`config.mk`:
```
export PLATFORM = ihp-sg13g2
export DESIGN_NAME = wait_timer
export DESIGN_NICKNAME = d
export VERILOG_FILES = /design/src/rtl/wait_timer_pkg.sv /design/src/rtl/wait_prescaler.sv /design/src/rtl/wait_timer.sv
export SDC_FILE = /design/constraint.sdc
export NUM_CORES = 1
export LEC_CHECK = 0
export BUFFER_PORTS_ARGS = -buffer_cell sg13g2_buf_2
export CORE_AREA = 18 18 81 84
export DETAILED_ROUTE_END_ITERATION = 6
export DIE_AREA = 0 0 99 102
export GPL_TIMING_DRIVEN = 0
export HOLD_SLACK_MARGIN = 0.06
export MAX_ROUTING_LAYER = Metal4
export PLACE_DENSITY = 0.61
export SLEW_MARGIN = 30
export SYNTH_ARGS = -nofsm -noshare
export SYNTH_HDL_FRONTEND = slang
export SYNTH_SLANG_ARGS = --single-unit
```
`constraint.sdc`:
```
create_clock -name clk -period 1.2 [get_ports clk]
set_input_delay 0.24 -clock clk [delete_from_list [all_inputs] [get_ports clk]]
set_output_delay 0.24 -clock clk [all_outputs]
set_load 0.05 [all_outputs]
```
`src/rtl/wait_timer_pkg.sv`:
```
// Shared definitions for the wait_timer block: state encoding, default
// parameter values and the prescaler width helper.
package wait_timer_pkg;

    typedef enum logic {
        IDLE = 1'b0,
        RUN  = 1'b1
    } state_e;

    localparam int WT_WIDTH_DEF    = 8;
    localparam int WT_PRESCALE_DEF = 1;

    // ceil(log2(presc)), never narrower than one bit
    function automatic int presc_width(input int presc);
        return (presc > 1) ? $clog2(presc) : 1;
    endfunction

endpackage

```
`src/rtl/wait_prescaler.sv`:
```
// Prescaler for wait_timer: counts 0..PRESCALE-1 while enabled and flags the
// last count with tick, which is the cycle the unit counter advances.
module wait_prescaler
    import wait_timer_pkg::*;
#(
    parameter int PRESCALE = WT_PRESCALE_DEF
) (
    input  logic clk,
    input  logic rst,
    input  logic clear,
    input  logic enable,
    output logic tick
);

    localparam int             PW   = presc_width(PRESCALE);
    localparam logic [PW-1:0]  LAST = PW'(PRESCALE - 1);

    generate
        if (PRESCALE < 1 || PRESCALE > 65535) begin : g_cfg_err
            $error("wait_prescaler: PRESCALE must be in 1..65535");
        end
    endgenerate

    logic [PW-1:0] r_cnt;

    // With PRESCALE=1 every cycle is a unit boundary.
    assign tick = (PRESCALE == 1) ? 1'b1 : (r_cnt == LAST);

    always_ff @(posedge clk or negedge rst) begin
        if (!rst) begin
            r_cnt <= '0;
        end else if (clear) begin
            r_cnt <= '0;
        end else if (enable) begin
            r_cnt <= tick ? '0 : r_cnt + 1'b1;
        end
    end

endmodule

```
`src/rtl/wait_timer.sv`:
```
// Programmable delay timer: start loads din units of PRESCALE cycles each.
// Optional macro WAIT_TIMER_RETRIGGER_EN lets a non-zero start reload a running delay.
module wait_timer
    import wait_timer_pkg::*;
#(
    parameter int WIDTH    = WT_WIDTH_DEF,
    parameter int PRESCALE = WT_PRESCALE_DEF
) (
    input  logic             clk,
    input  logic             rst,
    input  logic [WIDTH-1:0] din,
    input  logic             start,
    input  logic             abort,
    output logic             busy,
    output logic             done,
    output logic [WIDTH-1:0] remain
);

    localparam logic [WIDTH-1:0] ONE = WIDTH'(1);

    state_e           r_state;
    logic [WIDTH-1:0] r_remain;
    logic             r_done;

    logic w_tick;
    logic w_din_zero;
    logic w_retrig;
    logic w_clear;

    assign w_din_zero = (din == '0);

`ifdef WAIT_TIMER_RETRIGGER_EN
    assign w_retrig = (r_state == RUN) && start && !abort && !w_din_zero;
`else
    assign w_retrig = 1'b0;
`endif

    // Prescaler restarts from zero on every fresh load, abort or idle cycle.
    assign w_clear = (r_state == IDLE) || abort || w_retrig;

    wait_prescaler #(
        .PRESCALE(PRESCALE)
    ) u_presc (
        .clk    (clk),
        .rst    (rst),
        .clear  (w_clear),
        .enable (r_state == RUN),
        .tick   (w_tick)
    );

    always_ff @(posedge clk or negedge rst) begin
        if (!rst) begin
            r_state  <= IDLE;
            r_remain <= '0;
            r_done   <= 1'b0;
        end else begin
            r_done <= 1'b0;
            case (r_state)
                IDLE: begin
                    if (start && !abort) begin
                        if (w_din_zero) begin
                            r_done <= 1'b1;
                        end else begin
                            r_state  <= RUN;
                            r_remain <= din;
                        end
                    end
                end
                RUN: begin
                    // Priority: abort, then completion, then reload, then countdown.
                    if (abort) begin
                        r_state  <= IDLE;
                        r_remain <= '0;
                    end else if (w_tick && r_remain == ONE) begin
                        r_state  <= IDLE;
                        r_remain <= '0;
                        r_done   <= 1'b1;
                    end else if (w_retrig) begin
                        r_remain <= din;
                    end else if (w_tick) begin
                        r_remain <= r_remain - ONE;
                    end
                end
                default: begin
                    r_state  <= IDLE;
                    r_remain <= '0;
                end
            endcase
        end
    end

    assign busy   = (r_state == RUN);
    assign done   = r_done;
    assign remain = r_remain;

endmodule

```
==> results.yml <==
status:
  status: "complete, no violations"
timing:
  tns_ns: 0
  setup_violations: 0
  drv_fanout: 0
  clock_skew_ns: 0.00110
  relSlewSlack_pct: 90.2
  hold_violations: 0
  rsz0062_at_grt: "false"
  fmax_mhz: 955
  worstMarginPinSlew_ns: 0.247
  worst_hold_slack_ns: 0.241
  fin_ws_ns: 0.153
  fin_crit_ns: 1.05
  slew_violations: 0
  fin_crit_sh_pct: 87.3
global_routing:
  grt_antenna_before_repair: 0
  grt_pass1_wl_um: 4380
  overflow: 0
  first_global_vias: 692
  grt_use_total_pct: 5.63
  grt_start_max_net_pins: 9
layout:
  syn_to_final_growth_pct: 20.3
  fin_area_mm2: 0.00141
  fillers: 283
  regArea_um2: 490
  diodes: 0
  fin_nets: 118
  multi_input_area_um2: 615
  layout_common_cells: "buf_2 (24), o21ai_1 (10), dfrbpq_1 (10), inv_1 (8)"
  drive_above_1_share_pct: 29.8
  final_cell_count_no_fill: 104
  final_common_cell: "buf_2"
  final_util_pct: 35.2
synth:
  synth_area_mm2: 0.00117
  ys_seq_area_share_pct: 41.8
  netlist_instances: 78
  syn-num-nets: 90
  synth.avg_cell_area_um2: 15.0
  ys_ff_latch: 10
  yosysWarnings: 1
  ys_types: 24
hold_path:
  hp-class: "input port to flop"
floorplanning:
  die_x_um: 99
  dieArea_mm2: 0.0101
  taps: 0
  rows: 17
  core_mm2: 0.00401
  chipHeight_um: 102
  io_pins: 22
  start_util_pct: 29.2
cts:
  cts.sinks: 10
  ctsHoldBuffers: 0
  cts_buffers: 3
  cts_root_buffer: "buf_2"
  clk_pin_slew_ns: 0.06
  clockBufferDepth: 2
  postCtsSetupBuffers: 0
  htree_levels: 1
  clk_latency_ns: 0.16
  cts_tree: "built"
  post_cts_resized: 0
place:
  postPlaceCellArea_mm2: 0.00138
  dp.cells: 101
  preCtsSetupSlack_ns: 0.0835
  place_congestion: 0.618
  place_hpwl_um: 2110
  port_buffers: 21
worst_setup_path:
  crit_arrival_ns: 1.08
  endpoint_kind: "flop"
  cp_max_fo: 8
  startpoint_type: "flop"
  required_ns: 1.23
  regToRegSetupSlack_ns: 0.15
  critPathKind: "flop to flop"
route:
  route.antenna.remaining_nets: 0
  firstDrtPassIters: 4
  initialDrtViolationCount: 37
  drc_errors: 0
  wl_per_cell_um: 25.3
  via_per_inst: 5.96
  vias: 620
  metal2Wirelength_um: 1260
  metal3_length_um: 1350
  drt-total-wl_um: 2630
  metal4_length_um: 20
pwr:
  power_density_mw_per_mm2: 751
  p_total_mw: 1.06
  p_leak_nw: 164
  max-vdd-ir-drop_mv: 2.45
run:
  drv_cap: 0
[cell usage after synthesis]
cell type / count / area [µm²]
a21o_1: 1 / 12.7
dfrbpq_1: 10 / 490
nand3b_1: 1 / 12.7
nor2b_1: 5 / 45.4
buf_4: 2 / 29.0
or2_1: 1 / 9.07
or4_2: 1 / 16.3
nor3_1: 4 / 36.3
nor2_1: 5 / 36.3
inv_1: 8 / 43.5
nor4_2: 2 / 43.5
nand3_1: 1 / 9.07
a21oi_1: 4 / 36.3
nand2b_1: 2 / 18.1
nand4_1: 1 / 10.9
o21ai_1: 10 / 90.7
or2_2: 1 / 10.9
and2_1: 2 / 18.1
nor4_1: 3 / 32.7
xnor2_1: 3 / 43.5
a221oi_1: 3 / 43.5
nand2_1: 3 / 21.8
a22oi_1: 4 / 43.4
mux2_1: 1 / 18.1
[state kept, by name (all words and copies together), names as in the netlist]
register  flops
remain        8
done          1
busy          1
[worst max-delay path, cell delays in order (launching register included)]
cell,delay (ns)
dfrbpq_1,0.20
buf_4,0.10
buf_1,0.15
nand2b_2,0.17
nor4_1,0.17
a221oi_1,0.07
o21ai_1,0.06
[cells by family (layout without fill, tap and decap cells)]
family                 count (synthesis)  count (layout)  share of synthesized area [%]
AND/OR/NAND/NOR                       32              32                           27.4
AO/OA/AOI/OAI                         22              22                           19.3
flip-flops                            10              10                           41.8
buffers and inverters                 10              36                           6.19
XOR/XNOR                               3               3                           3.72
multiplexers                           1               1                           1.55
[power breakdown]
| part | total (mW) | internal, mW | switching (mW) |
|---|---|---|---|
| Combinational | 0.351 | 0.129 | 0.223 |
| Sequential | 0.590 | 0.531 | 0.0588 |
| Clock | 0.117 | 0.0497 | 0.0673 |
| Total | 1.06 | 0.710 | 0.349 |
[metal layers]
layer	part of all wire, %	up-vias	track usage [%]
Metal5	0	-	-
Metal4	0.76	0	0
Metal3	51	10	7.25
Metal2	48	271	9.21
Metal1	-	339	-
[path summary, 6_finish.rpt]
| kind | startpoint | end | cells past startpoint |
|---|---|---|---|
| worst min-delay path | abort | done$_DFF_PN0_ | 2 |
| worst max register to register | busy$_DFF_PN0_ | remain[5]$_DFFE_PN0P_ | 6 |
| max in group asynchronous | rst | remain[2]$_DFFE_PN0P_ | 2 |
| min in group asynchronous | rst | remain[6]$_DFFE_PN0P_ | 1 |
| worst max-delay path | busy$_DFF_PN0_ | remain[5]$_DFFE_PN0P_ | 6 |
| worst min register to register | remain[5]$_DFFE_PN0P_ | remain[5]$_DFFE_PN0P_ | 2 |
[cell type report]
| class | count | area share (%) |
|---|---|---|
| multi-input cells | 58 | 43.6 |
| inverters | 8 | 3.09 |
| flip-flops and latches | 10 | 34.7 |
| repair buffers | 23 | 14.5 |
| clock buffers | 3 | 1.93 |
| plain buffers | 2 | 2.06 |
No activity file was read; power rests on OpenSTA's default activity.
